## src/rtl/led_pkg.sv

```systemverilog
// Shared types and constants for the LED sequencer: FSM encoding, LED width
// and the default lit pattern.
package led_pkg;

    localparam int LED_W = 12;
    localparam logic [LED_W-1:0] BASE_PATTERN_DEF = 12'b001100110010;

    typedef enum logic [1:0] {
        ROTATE = 2'd0,
        PAUSE  = 2'd1,
        BLINK  = 2'd2,
        FILL   = 2'd3
    } state_t;

    // Mode button walks the states in encoding order and wraps.
    function automatic state_t next_mode(input state_t s);
        logic [1:0] v;
        v = s;
        return state_t'(v + 2'd1);
    endfunction

endpackage

```

## src/rtl/btn_debounce.sv

```systemverilog
// Button conditioner: 2-FF synchronizer, stable-time debouncer and a single
// cycle pulse on each debounced press (active-low input).
module btn_debounce #(
    parameter int DEBOUNCE_CYCLES = 65536
) (
    input  logic clk,
    input  logic rst,
    input  logic btn,
    output logic press
);

    localparam int CW = (DEBOUNCE_CYCLES > 1) ? $clog2(DEBOUNCE_CYCLES) : 1;
    localparam logic [CW-1:0] CNT_MAX = CW'(DEBOUNCE_CYCLES - 1);

    logic          s1;
    logic          s2;
    logic          stable;
    logic [CW-1:0] cnt;

    always_ff @(posedge clk or negedge rst) begin
        if (!rst) begin
            s1 <= 1'b1;
            s2 <= 1'b1;
        end else begin
            s1 <= btn;
            s2 <= s1;
        end
    end

    // cnt counts consecutive samples that disagree with the debounced level;
    // the level flips on the DEBOUNCE_CYCLES-th one.
    always_ff @(posedge clk or negedge rst) begin
        if (!rst) begin
            stable <= 1'b1;
            cnt    <= '0;
        end else if (s2 == stable) begin
            cnt <= '0;
        end else if (cnt == CNT_MAX) begin
            stable <= s2;
            cnt    <= '0;
        end else begin
            cnt <= cnt + 1'b1;
        end
    end

    // High in the cycle whose edge commits a 1->0 level change.
    assign press = (s2 != stable) && (cnt == CNT_MAX) && !s2;

endmodule

```

## src/rtl/led_seq_ctrl.sv

```systemverilog
// 12-LED pattern sequencer: ROTATE / PAUSE / BLINK / FILL modes stepped by a
// speed-scaled tick, controlled by two debounced push buttons.
module led_seq_ctrl
    import led_pkg::*;
#(
    parameter int               TICK_BASE       = 1 << 25,
    parameter int               DEBOUNCE_CYCLES = 1 << 16,
    parameter logic [LED_W-1:0] BASE_PATTERN    = BASE_PATTERN_DEF
) (
    input  logic             clk,
    input  logic             rst,
    input  logic             btn_mode,
    input  logic             btn_speed,
    input  logic             direction,
    output logic [LED_W-1:0] led,
    output logic [1:0]       mode,
    output logic [1:0]       speed
);

    localparam int TW = (TICK_BASE > 1) ? $clog2(TICK_BASE) : 1;

    logic             mode_press;
    logic             speed_press;
    logic [TW-1:0]    tcnt;
    logic [TW-1:0]    tlim;
    logic             tick;
    state_t           state;
    state_t           state_nxt;
    logic [LED_W-1:0] pattern;
    logic [LED_W-1:0] pat_nxt;

    btn_debounce #(.DEBOUNCE_CYCLES(DEBOUNCE_CYCLES)) u_db_mode (
        .clk   (clk),
        .rst   (rst),
        .btn   (btn_mode),
        .press (mode_press)
    );

    btn_debounce #(.DEBOUNCE_CYCLES(DEBOUNCE_CYCLES)) u_db_speed (
        .clk   (clk),
        .rst   (rst),
        .btn   (btn_speed),
        .press (speed_press)
    );

    assign tlim = TW'((TICK_BASE >> speed) - 1);
    assign tick = (tcnt == tlim);

    always_ff @(posedge clk or negedge rst) begin
        if (!rst) begin
            tcnt  <= '0;
            speed <= 2'd0;
        end else begin
            tcnt <= (speed_press || tick) ? '0 : tcnt + 1'b1;
            if (speed_press)
                speed <= speed + 2'd1;
        end
    end

    always_ff @(posedge clk or negedge rst) begin
        if (!rst)
            state <= ROTATE;
        else
            state <= state_nxt;
    end

    always_comb begin
        state_nxt = state;
        if (mode_press)
            state_nxt = next_mode(state);
    end

    // A mode change takes priority: the entry action replaces any tick step.
    always_comb begin
        pat_nxt = pattern;
        if (mode_press) begin
            case (state_nxt)
                ROTATE:  pat_nxt = BASE_PATTERN;
                FILL:    pat_nxt = '0;
                default: pat_nxt = pattern;
            endcase
        end else if (tick) begin
            case (state)
                ROTATE:  pat_nxt = direction ? {pattern[LED_W-2:0], pattern[LED_W-1]}
                                             : {pattern[0], pattern[LED_W-1:1]};
                BLINK:   pat_nxt = ~pattern;
                FILL:    pat_nxt = (&pattern) ? '0 : {pattern[LED_W-2:0], 1'b1};
                default: pat_nxt = pattern;
            endcase
        end
    end

    always_ff @(posedge clk or negedge rst) begin
        if (!rst) begin
            pattern <= BASE_PATTERN;
            led     <= ~BASE_PATTERN;
        end else begin
            pattern <= pat_nxt;
            led     <= ~pat_nxt;
        end
    end

    assign mode = state;

endmodule

```

## config.mk

```make
export PLATFORM = asap7
export DESIGN_NAME = led_seq_ctrl
export DESIGN_NICKNAME = d
export VERILOG_FILES = /design/src/rtl/led_pkg.sv /design/src/rtl/btn_debounce.sv /design/src/rtl/led_seq_ctrl.sv
export SDC_FILE = /design/constraint.sdc
export NUM_CORES = 1
export LEC_CHECK = 0
export BUFFER_PORTS_ARGS = -buffer_cell BUFx3_ASAP7_75t_R
export CORE_ASPECT_RATIO = 2
export CORE_MARGIN = 2
export CORE_UTILIZATION = 40
export CORNER = BC
export DETAILED_ROUTE_END_ITERATION = 12
export PLACE_DENSITY = 0.7
export SLEW_MARGIN = 10
export SYNTH_ARGS = -nofsm -noshare
export SYNTH_HDL_FRONTEND = slang
export SYNTH_SLANG_ARGS = --single-unit
```

## constraint.sdc

```tcl
# times in ps, capacitances in fF
create_clock -name clk -period 305 [get_ports clk]
set_input_delay 45.75 -clock clk [delete_from_list [all_inputs] [get_ports clk]]
set_output_delay 45.75 -clock clk [all_outputs]
set_load 2 [all_outputs]
```

* After elaboration in Yosys (flattened, before gate mapping) *
Index checks and enable logic that the tools add are counted.
Widths: inputs -> output; s select.

operators by class
  shift operators = 1
  add/sub/neg operators = 6
  reduce and logical (&&, ||, !) cells = 12
  bitwise operators = 4
  muxes and demuxes = 12
  eq/ne operators = 10

operators with widths
  kind                   count
  $mux 16                4
  $mux 12                4
  $pmux 12 s3            1
  $add 16x1->16 const B  2
  $eq 16x16->1 const B   2
  $shr 26x2->25 const A  1
  $add 25x1->25 const B  1
  $eq 25x25->1           1
  $mux 25                1
  $sub 25x2->25 const B  1
  $not 12->12            2
  $pmux 12 s2            1
  $reduce_and 12->1      1
  $eq 2x2->1 const B     3
  $add 2x1->2 const B    2
  $logic_and 1x1->1      4
  $logic_not 2->1        2
  $reduce_and 2->1       2
  $eq 1x1->1             2
  $logic_not 1->1        2
  $mux 2                 1
  $ne 1x1->1             2
  $not 1->1              2
  $logic_or 1x1->1       1

word-level totals
  output and inout bits = 16
  register bits after elaboration = 91
  input bits = 5
  logic and storage cells = 58

* Longest topological paths before layout *
Gate-level depths: netlist (run 1).

  depth after elaboration = 8
  gate-level depth with buffers = 8

* Cells and area by module *
From an unflattened synthesis (run 1), not the netlist that was laid out.

unflattened totals
  cell total of the unflattened synthesis = 454
  area, all modules = 70.596 µm²

by module, submodules not included
  module        area each (µm²)  instances  cells each
  led_seq_ctrl  43.827           1          296
  btn_debounce  13.384           2          79

* Worst setup path after synthesis (run 1) *
No wires, ideal clock.

  path kind = reg-to-reg
  from = register u_db_mode.cnt[0]
  to = register led[0]
  setup slack = 21.5 ps
  data required time = 290.3 ps
  cell stages (with the launch flop) = 8
  arrival = 268.7 ps
  setup time = 14.7 ps
  path buffers = 1
  clock period less this slack = 283.5 ps
  cell sequence = DFFASRHQNx1 OR5x1 OR5x1 OR5x1 BUFx3 OA21x2 AOI21x1 OA22x2

between the ends
  word-level cells in the longest chain between the ends = 8
  elaborated cells between the ends (all ways) = 9
  classes of those cells = eq/ne (2); mux (3); bitwise (1); reduce/logical (3)

RTL lines
  element                                        line                text
  start, declared                                btn_debounce.sv:18  logic [CW-1:0] cnt;
  start signal, assigned                         btn_debounce.sv:42  cnt <= cnt + 1'b1;
  $eq 16x16->1 (*)                               btn_debounce.sv:47  assign press = (s2 != stable) && (cnt == CNT_MAX) && !s2;
  $logic_and 1x1->1 (*) (2 in a row)             btn_debounce.sv:47
  $mux 2                                         led_seq_ctrl.sv:69  if (mode_press)
  $eq 2x2->1 or $logic_not 2->1 (tied branches)  led_seq_ctrl.sv:77  case (state_nxt)
  $pmux 12 s2                                    led_seq_ctrl.sv:77
  $mux 12 (*)                                    led_seq_ctrl.sv:76  if (mode_press) begin
  $not 12->12 (*)                                led_seq_ctrl.sv:99  led <= ~pat_nxt;
  end signal, assigned                           led_seq_ctrl.sv:96  led <= ~BASE_PATTERN;
  end signal, assigned                           led_seq_ctrl.sv:99
  end, declared                                  led_seq_ctrl.sv:15  output logic [LED_W-1:0] led,

Mark *: on every way between the ends. The rest lies on a longest branch, timed or not.
A chain may end at the register's enable or synchronous reset.

* Worst setup path after layout (run 1) *
  from = register tcnt[0]
  to = register pattern[1]

between the ends
  word-level cells in the longest chain between the ends = 3

RTL lines
  element                 line                text
  start, declared         led_seq_ctrl.sv:24  logic [TW-1:0] tcnt;
  start signal, assigned  led_seq_ctrl.sv:54  tcnt <= (speed_press || tick) ? '0 : tcnt + 1'b1;
  $eq 25x25->1            led_seq_ctrl.sv:47  assign tick = (tcnt == tlim);
  $mux 12                 led_seq_ctrl.sv:82  end else if (tick) begin
  $mux 12                 led_seq_ctrl.sv:76
  end signal, assigned    led_seq_ctrl.sv:98  pattern <= pat_nxt;
  end, declared           led_seq_ctrl.sv:29  logic [LED_W-1:0] pattern;

Every way passes these cells.

==> flow_metrics.env, run 1 <==
export IMPL_outcome="completed"
export IMPL_drive_above_1_share_pct=24.2
export IMPL_grt_usage_pct=5.08
export IMPL_fin_crit_ps=279
export IMPL_core_um2=161
export IMPL_dieArea_um2=289
export IMPL_ir_drop_mv=4.50
export IMPL_n_antenna_cell=0
export IMPL_crit_top_cell="OR5x1"
export IMPL_reg2reg_from="tcnt[0]"
export IMPL_die_w_um=13.1
export IMPL_start_kind="flop"
export IMPL_cp_required_ps=339
export IMPL_firstDrtPassIters=4
export IMPL_grt_pass1_wl_um=1920
export IMPL_slew_headroom_pct=68.5
export IMPL_routed_wl_um=1180
export IMPL_cts_sinks=91
export IMPL_clockBufferDepth=2
export IMPL_crit_fanout=10
export IMPL_final_period_utilization_pct=91.3
export IMPL_ys_ff_latch=91
export IMPL_path_clk_slew_ps=19
export IMPL_vias=4277
export IMPL_synth_top_cells_by_area="DFFASRHQNx1 52%, AND3x1 5.3%, NAND2x1 4.8%"
export IMPL_ys_warn_count=1
export IMPL_grt_setup_unrepaired="false"
export IMPL_gr_total_overflow=0
export IMPL_wl_per_cell_um=1.78
export IMPL_viasPerCell=6.44
export IMPL_syn_area_um2=65.8
export IMPL_grt_max_degree=40
export IMPL_worstSetupStartpoint="tcnt[0]"
export IMPL_io_buffer_count=20
export IMPL_p_leak_nw=36.0
export IMPL_fmax_mhz=3590
export IMPL_drt_iter0_markers=150
export IMPL_cp_slowest_cell="DFFASRHQNx1"
export IMPL_gp_congestion=0.564
export IMPL_finClkSkew_ps=3.70
export IMPL_drc=0
export IMPL_cts_tree="done"
export IMPL_report_final_hold_viol_count=0
export IMPL_drv_cap=0
export IMPL_postCtsSetupBuffers=0
export IMPL_synth_seq_area_share_pct=52.4
export IMPL_setup_viol=0
export IMPL_synth_cell_types=30
export IMPL_finalSetupTns_ps=0
export IMPL_cts_hold_fix_buffers=2
export IMPL_dp_hpwl_um=902
export IMPL_clock_latency_ps=49
export IMPL_postSynthAreaPerCell_um2=0.161
export IMPL_ctsResizeCount=0
export IMPL_die_h_um=22.1
export IMPL_syn_to_final_growth_pct=17.0
export IMPL_htreeDepth=3
export IMPL_hold_worst_slack_ps=4.46
export IMPL_crit_type="reg -> reg"
export IMPL_rows=66
export IMPL_io_pins=21
export IMPL_power_density_nw_per_um2=7850
export IMPL_synth_top_area_share_pct=52.4
export IMPL_grt_pass1_vias=4105
export IMPL_cts_root_buf="BUFx4"
export IMPL_min_path_type="in -> async"
export IMPL_worstMarginPinSlew_ps=101
export IMPL_nets=532
export IMPL_final_antenna_net_count=0
export IMPL_start_util_pct=41.0
export IMPL_max_stage_delay_ps=56
export IMPL_synth_cells=409
export IMPL_cp_arrival_ps=313
export IMPL_cp_cell_sequence="OR5x1 -> OR5x1 -> OR2x2 -> NOR2x1 -> AND3x1 -> AO221x1"
export IMPL_end_kind="flop"
export IMPL_cts_buffers=9
export IMPL_slew_viol_final=0
export IMPL_yosys_area_top_type="DFFASRHQNx1"
export IMPL_fill_cells=807
-- layout by cell type, fill, tap and decap left out, types with 10 or more instances in the layout --
master       synthesis  layout
AND2x2              19      19
AND3x1              40      40
BUFx3                4      28
DFFASRHQNx1         91      91
INVx1               38      38
NAND2x1             36      36
OA21x2              12      12
OAI21x1             18      18
OR2x2               15      15
OR3x1               33      33
OR4x1               10      10
TIEHIx1              1      91
XOR2x2              11      11
-- final timing paths --
kind / end / cells after the start / slack (ps)
max: pattern[1] / 6 / 26
min: u_db_mode.cnt[3] / 1 / 4
max reg2reg: pattern[1] / 6 / 26
min reg2reg: u_db_mode.s2 / 1 / 32
max in group asynchronous: u_db_mode.s1 / 2 / 223
min in group clk: u_db_mode.s1 / 2 / 5
-- worst max-delay path, delay by kind of cell (launching register included) --
kind	cells	cell delay (ps)
compound gates	1	28
simple gates	5	178
flops	1	56
-- metrics by stage --
stage	setup slack, ps	cells	utilization [%]	cell area, um2	total power [W]
floorplan	21.5	499	-	69.8	0.000317
global route	17.9	664	47.9	77.0	0.000623
detailed placement	30.8	646	46.7	75.1	0.000331
CTS	27.8	664	47.9	77.0	0.000609
global placement	33.6	646	46.7	75.1	0.000331
finish	26.4	664	47.9	77.0	0.000604
-- logic make-up (layout without fill, tap and decap cells) --
kind of cell	count (synthesis)	count (layout)	share of synthesized area [%]
and+or+nand+nor	174	174	24.3
buffers and inverters	52	85	4.27
DFF	91	91	52.4
xor gates and xnor gates	17	17	4.14
AOI/OAI and AO/OA	74	74	14.8
other	1	91	0.0664
-- power by group --
part	internal (W)	total (W)	switching [W]
registers	0.000277	0.000281	0.00000392
logic	0.0000125	0.0000426	0.0000300
clock network	0.000132	0.000281	0.000149
total	0.000421	0.000604	0.000183
-- per-layer routing --
metal / part of all wire [%] / global-route usage, % / routed length (um)
M2: 31 / 8.89 / 365
M3: 60 / 12.3 / 712
M4: 5.2 / 1.08 / 61
M5: 3.6 / 1.97 / 42
M6: 0 / 0 / 0
M7: 0 / 0 / 0
-- synthesized netlist by cell type (all sizes together) --
library cell  number
DFFASRHQN         91
AND3              40
INV               38
NAND2             36
OR3               33
AND2              19
OAI21             18
OR2               15
BUF               14
OA21              12
XOR2              11
OR4               10
OR5                9
AO222              7
NOR2               7
OA211              7
AO221              6
AOI21              6
XNOR2              6
AOI221             5
OA22               4
OAI22              4
NAND3              3
AO21               2
AO32               2
NOR3               2
AO31               1
TIEHI              1
-- cell type report --
class,count,area [um2],share of cell area [%]
Tie cell,91,3.98,5.17
Sequential cell,91,34.5,44.8
Timing Repair Buffer,31,2.74,3.56
Tap cell,132,3.85,5.00
Multi-Input combinational cell,265,28.5,37.0
Inverter,38,1.66,2.16
Clock buffer,13,1.57,2.04
Clock inverter,3,0.233,0.303
-- state kept, by name (all words and copies together), names as in the netlist --
| signal | count |
|---|---|
| led | 12 |
| mode | 2 |
| pattern | 12 |
| speed | 2 |
| tcnt | 25 |
| u_db_mode.cnt | 16 |
| u_db_mode.s1 | 1 |
| u_db_mode.s2 | 1 |
| u_db_mode.stable | 1 |
| u_db_speed.cnt | 16 |
| u_db_speed.s1 | 1 |
| u_db_speed.s2 | 1 |
| u_db_speed.stable | 1 |
Power figures use the tool's default switching activity.
==> inputs of run 2 (changes only) <==
- CORE_UTILIZATION: 40 -> 54
- PLACE_DENSITY: 0.7 -> 0.85
==> flow_metrics.env, run 2 (synthesis gave the netlist of run 1 again) <==
export IMPL_rows=57
export IMPL_n_antenna_cell=0
export IMPL_largest_reg_flops=25
export IMPL_final_cell_mix="91 x DFFASRHQNx1, 91 x TIEHIx1, 40 x AND3x1"
export IMPL_report_final_hold_viol_count=0
export IMPL_ir_drop_mv=2.83
export IMPL_wl_per_cell_um=1.74
export IMPL_routed_wl_um=1130
export IMPL_worstMarginPinSlew_ps=95.1
export IMPL_min_path_type="in -> async"
export IMPL_final_antenna_net_count=0
export IMPL_p_int_w=0.000411
export IMPL_final_period_utilization_pct=90.9
export IMPL_grt_pass1_wl_um=1870
export IMPL_die_h_um=19.6
export IMPL_critPathBufInv=1
export IMPL_drive_above_1_share_pct=24.2
export IMPL_drt_iter0_markers=144
export IMPL_p_switching_w=0.000191
export IMPL_combPwrFrac_pct=7.0
export IMPL_finalSetupTns_ps=0
export IMPL_drv_cap=0
export IMPL_io_pins=21
export IMPL_fin_util_pct=64.3
export IMPL_cp_slowest_cell="DFFASRHQNx1"
export IMPL_clockBufferDepth=2
export IMPL_reg_top3="tcnt x25, u_db_mode.cnt x16, u_db_speed.cnt x16"
export IMPL_cp_cell_sequence="OR5x1 -> OR5x1 -> OR5x1 -> OR4x1 -> BUFx3 -> NOR2x1 -> XNOR2x2"
export IMPL_htreeDepth=3
export IMPL_syn_to_final_growth_pct=16.1
export IMPL_outcome="completed"
export IMPL_sw_frac_of_total_pct=31.8
export IMPL_crit_top_cell="OR5x1"
export IMPL_placedCellCount=628
export IMPL_power_density_nw_per_um2=7870
export IMPL_grt_setup_unrepaired="false"
export IMPL_firstDrtPassIters=4
export IMPL_fmax_mhz=3610
export IMPL_crit_fanout=11
export IMPL_core_um2=119
export IMPL_start_kind="flop"
export IMPL_cp_required_ps=341
export IMPL_clock_latency_ps=49
export IMPL_cts_hold_fix_buffers=2
export IMPL_finClkSkew_ps=4.30
export IMPL_grt_max_degree=54
export IMPL_p_leak_nw=36.0
export IMPL_path_clk_slew_ps=22
export IMPL_dieArea_um2=232
export IMPL_hold_worst_slack_ps=4.02
export IMPL_cp_arrival_ps=313
export IMPL_pwr_share_seq_pct=46.7
export IMPL_regMostFlops="tcnt"
export IMPL_final_cells=646
export IMPL_p_clk_share_pct=46.3
export IMPL_nets=532
export IMPL_vias=4315
export IMPL_fin_crit_ps=277
export IMPL_postCtsSetupBuffers=0
export IMPL_cts_buffers=9
export IMPL_io_buffer_count=20
export IMPL_viasPerCell=6.68
export IMPL_max_stage_delay_ps=54
export IMPL_die_w_um=11.8
export IMPL_gp_congestion=0.603
export IMPL_crit_type="reg -> reg"
export IMPL_end_kind="flop"
export IMPL_cts_root_buf="BUFx4"
export IMPL_grt_pass1_vias=4081
export IMPL_dp_hpwl_um=840
export IMPL_slew_viol_final=0
export IMPL_grt_usage_pct=6.03
export IMPL_cts_sinks=91
export IMPL_gr_total_overflow=0
export IMPL_drc=0
export IMPL_ctsResizeCount=0
export IMPL_start_util_pct=55.4
export IMPL_slew_headroom_pct=70.3
export IMPL_cts_tree="done"
export IMPL_critical_path_top_delay_family="simple AND/OR/NAND/NOR gates"
export IMPL_setup_viol=0
[run 2: changes by cell type in the layout (fill, tap and decap cells not counted), sizes merged]
cell / before / now
BUF: 44 / 43
INV: 41 / 42
[run 2: metal layers]
| layer | global-route usage [%] | routed length [um] |
|---|---|---|
| M6 | 0 | 0 |
| M5 | 2.21 | 43 |
| M4 | 1.66 | 78 |
| M2 | 11.5 | 337 |
| M7 | 0 | 0 |
| M3 | 13.8 | 665 |
[run 2: final timing paths]
check	start	to	slack, ps	depth (start not counted)
max	u_db_speed.cnt[1]	speed[1]	28	7
min reg2reg	u_db_speed.s1	u_db_speed.s2	28	1
max in group asynchronous	rst	u_db_mode.s1	240	2
min	rst	u_db_speed.cnt[4]	4	2
min in group clk	btn_speed	u_db_speed.s1	5	2
max reg2reg	u_db_speed.cnt[1]	speed[1]	28	7
[run 2: power by group through the flow]
stage               logic (W)  clock network (W)  registers, W
detailed placement  0.0000410                  0      0.000290
global route        0.0000452           0.000293      0.000281
CTS                 0.0000417           0.000281      0.000281
finish              0.0000423           0.000279      0.000281
floorplan           0.0000278                  0      0.000289
global placement    0.0000405                  0      0.000290
[run 2: through the flow]
stage | worst slack, ps | area, um2 | power (W)
final | 27.7 | 76.5 | 0.000602
after global routing | 22.3 | 76.5 | 0.000620
after CTS | 28.3 | 76.5 | 0.000604
after detailed placement | 32.6 | 74.5 | 0.000331
after global placement | 35.2 | 74.5 | 0.000330
after floorplan | 21.5 | 69.8 | 0.000317
[run 2: cell type report]
| class | count | area, um2 |
|---|---|---|
| tap | 114 | 3.32 |
| sequential | 91 | 34.5 |
| clock inverter | 4 | 0.379 |
| fill | 633 | 42.4 |
| timing repair buffer | 31 | 2.74 |
| tie | 91 | 3.98 |
| multi-input combinational | 265 | 28.5 |
| inverter | 38 | 1.66 |
| clock buffer | 12 | 1.40 |
[run 2: worst register-to-register path, delay by kind of cell (launching register included)]
family	cells	stage delay, ps
xor gates and xnor gates	1	22
DFF	1	54
buffers and inverters	1	23
and+or+nand+nor	5	165
==> inputs of run 3 (changes only) <==
- CORE_ASPECT_RATIO: 2 -> not set
==> flow_metrics.env, run 3 (synthesis gave the netlist of run 1 again) <==
export IMPL_outcome="completed"
export IMPL_cts_tree="done"
export IMPL_p_switching_w=0.000174
export IMPL_sw_frac_of_total_pct=28.1
export IMPL_power_density_nw_per_um2=8200
export IMPL_vias=4225
export IMPL_fill_cells=577
export IMPL_dp_hpwl_um=795
export IMPL_wl_per_cell_um=1.79
export IMPL_clockBufferDepth=2
export IMPL_clock_latency_ps=48
export IMPL_ir_drop_mv=4.86
export IMPL_fmax_mhz=3490
export IMPL_r2r_slack_ps=19
export IMPL_drt_iter0_markers=107
export IMPL_start_kind="flop"
export IMPL_grt_max_degree=65
export IMPL_end_kind="flop"
export IMPL_final_period_utilization_pct=93.8
export IMPL_firstDrtPassIters=4
export IMPL_crit_type="reg -> reg"
export IMPL_htreeDepth=3
export IMPL_worstMarginPinSlew_ps=189
export IMPL_grt_usage_pct=6.00
export IMPL_p_int_w=0.000446
export IMPL_start_util_pct=55.6
export IMPL_die_w_um=15.0
export IMPL_combPwrFrac_pct=6.7
export IMPL_n_antenna_cell=0
export IMPL_ctsResizeCount=0
export IMPL_power_w=0.000620
export IMPL_pwr_share_seq_pct=45.4
export IMPL_die_h_um=15.0
export IMPL_p_clk_share_pct=47.9
export IMPL_slew_viol_final=0
export IMPL_grt_pass1_wl_um=1850
export IMPL_cp_arrival_ps=320
export IMPL_p_leak_nw=36.2
export IMPL_postCtsSetupBuffers=0
export IMPL_drv_cap=0
export IMPL_grt_setup_unrepaired="false"
export IMPL_cts_root_buf="BUFx4"
export IMPL_report_final_hold_viol_count=0
export IMPL_core_um2=118
export IMPL_syn_to_final_growth_pct=14.9
export IMPL_reg_top3="tcnt x25, u_db_mode.cnt x16, u_db_speed.cnt x16"
export IMPL_regMostFlops="tcnt"
export IMPL_finalSetupTns_ps=0
export IMPL_io_buffer_count=20
export IMPL_final_cell_mix="91 x DFFASRHQNx1, 91 x TIEHIx1, 40 x AND3x1"
export IMPL_drc=0
export IMPL_rows=40
export IMPL_seqCellArea_um2=34.5
export IMPL_io_pins=21
export IMPL_multi_input_area_um2=28.5
export IMPL_largest_reg_flops=25
export IMPL_cts_sinks=91
export IMPL_nets=532
export IMPL_crit_fanout=10
export IMPL_final_antenna_net_count=0
export IMPL_grt_pass1_vias=3931
export IMPL_routed_wl_um=1100
export IMPL_cp_required_ps=339
export IMPL_finClkSkew_ps=3.25
export IMPL_cts_hold_fix_buffers=2
export IMPL_gr_total_overflow=0
export IMPL_cts_buffers=9
export IMPL_min_path_type="in -> reg"
export IMPL_setup_viol=0
export IMPL_gp_congestion=0.517
export IMPL_fin_crit_ps=286
export IMPL_dieArea_um2=226
export IMPL_viasPerCell=6.90
export IMPL_drive_above_1_share_pct=24.2
export IMPL_slew_headroom_pct=40.9
export IMPL_path_clk_slew_ps=19
## run 3: cell count changes in the layout (fill, tap and decap cells not counted)
cell and change:
BUFx12 +1, BUFx2 +2, BUFx8 +1, INVx3 -1
INVx5 -3
## run 3: metrics by stage
step                      setup slack, ps  hold WS [ps]  instance area, um2  std cells  utilization (%)
after floorplan                      21.5          20.0                69.8        499                -
after global placement               27.9          32.6                73.6        594             62.1
after detailed placement             24.0          33.4                73.6        594             62.1
after CTS                            19.7          5.13                75.7        612             63.9
after global routing                 12.1          2.94                75.7        612             63.9
final                                18.8          6.27                75.7        612             63.9
## run 3: per-layer routing
layer	wire length (um)	up-vias	GRT usage, %
M1	-	1584	-
M2	398	2368	13.6
M3	579	255	12.3
M4	97	18	1.38
M5	20	0	1.89
M6	0	0	0
M7	0	-	0
## run 3: final timing paths
path,from,to,cells after the start
setup / recovery,u_db_mode.cnt[0],led[0],6
hold / removal,btn_mode,u_db_mode.s1,2
setup reg to reg,u_db_mode.cnt[0],led[0],6
hold reg to reg,u_db_speed.s1,u_db_speed.s2,1
max in group asynchronous,rst,u_db_mode.s1,1
min in group asynchronous,rst,led[9],1
## run 3: area by class of cell
class | instances | share of cell area (%)
clock buffers | 16 | 2.58
inverters | 38 | 2.20
tie cells | 91 | 5.26
flip-flops and latches | 91 | 45.6
repair buffers | 31 | 3.62
multi-input cells | 265 | 37.7
well taps | 80 | 3.08
## run 3: worst max-delay path, cell delays in order (launching register included)
cell	delay, ps
DFFASRHQNx1	57
OR5x1	49
OR5x1	39
OR5x1	42
OA21x2	19
AOI21x1	34
OA22x2	28
## run 3: power by group through the flow
stage / Combinational, W / Sequential [W] / Clock [W]
after floorplan: 0.0000278 / 0.000289 / 0
after global placement: 0.0000403 / 0.000290 / 0
after detailed placement: 0.0000406 / 0.000290 / 0
after CTS: 0.0000414 / 0.000282 / 0.000301
after global routing: 0.0000445 / 0.000281 / 0.000315
final: 0.0000418 / 0.000282 / 0.000297
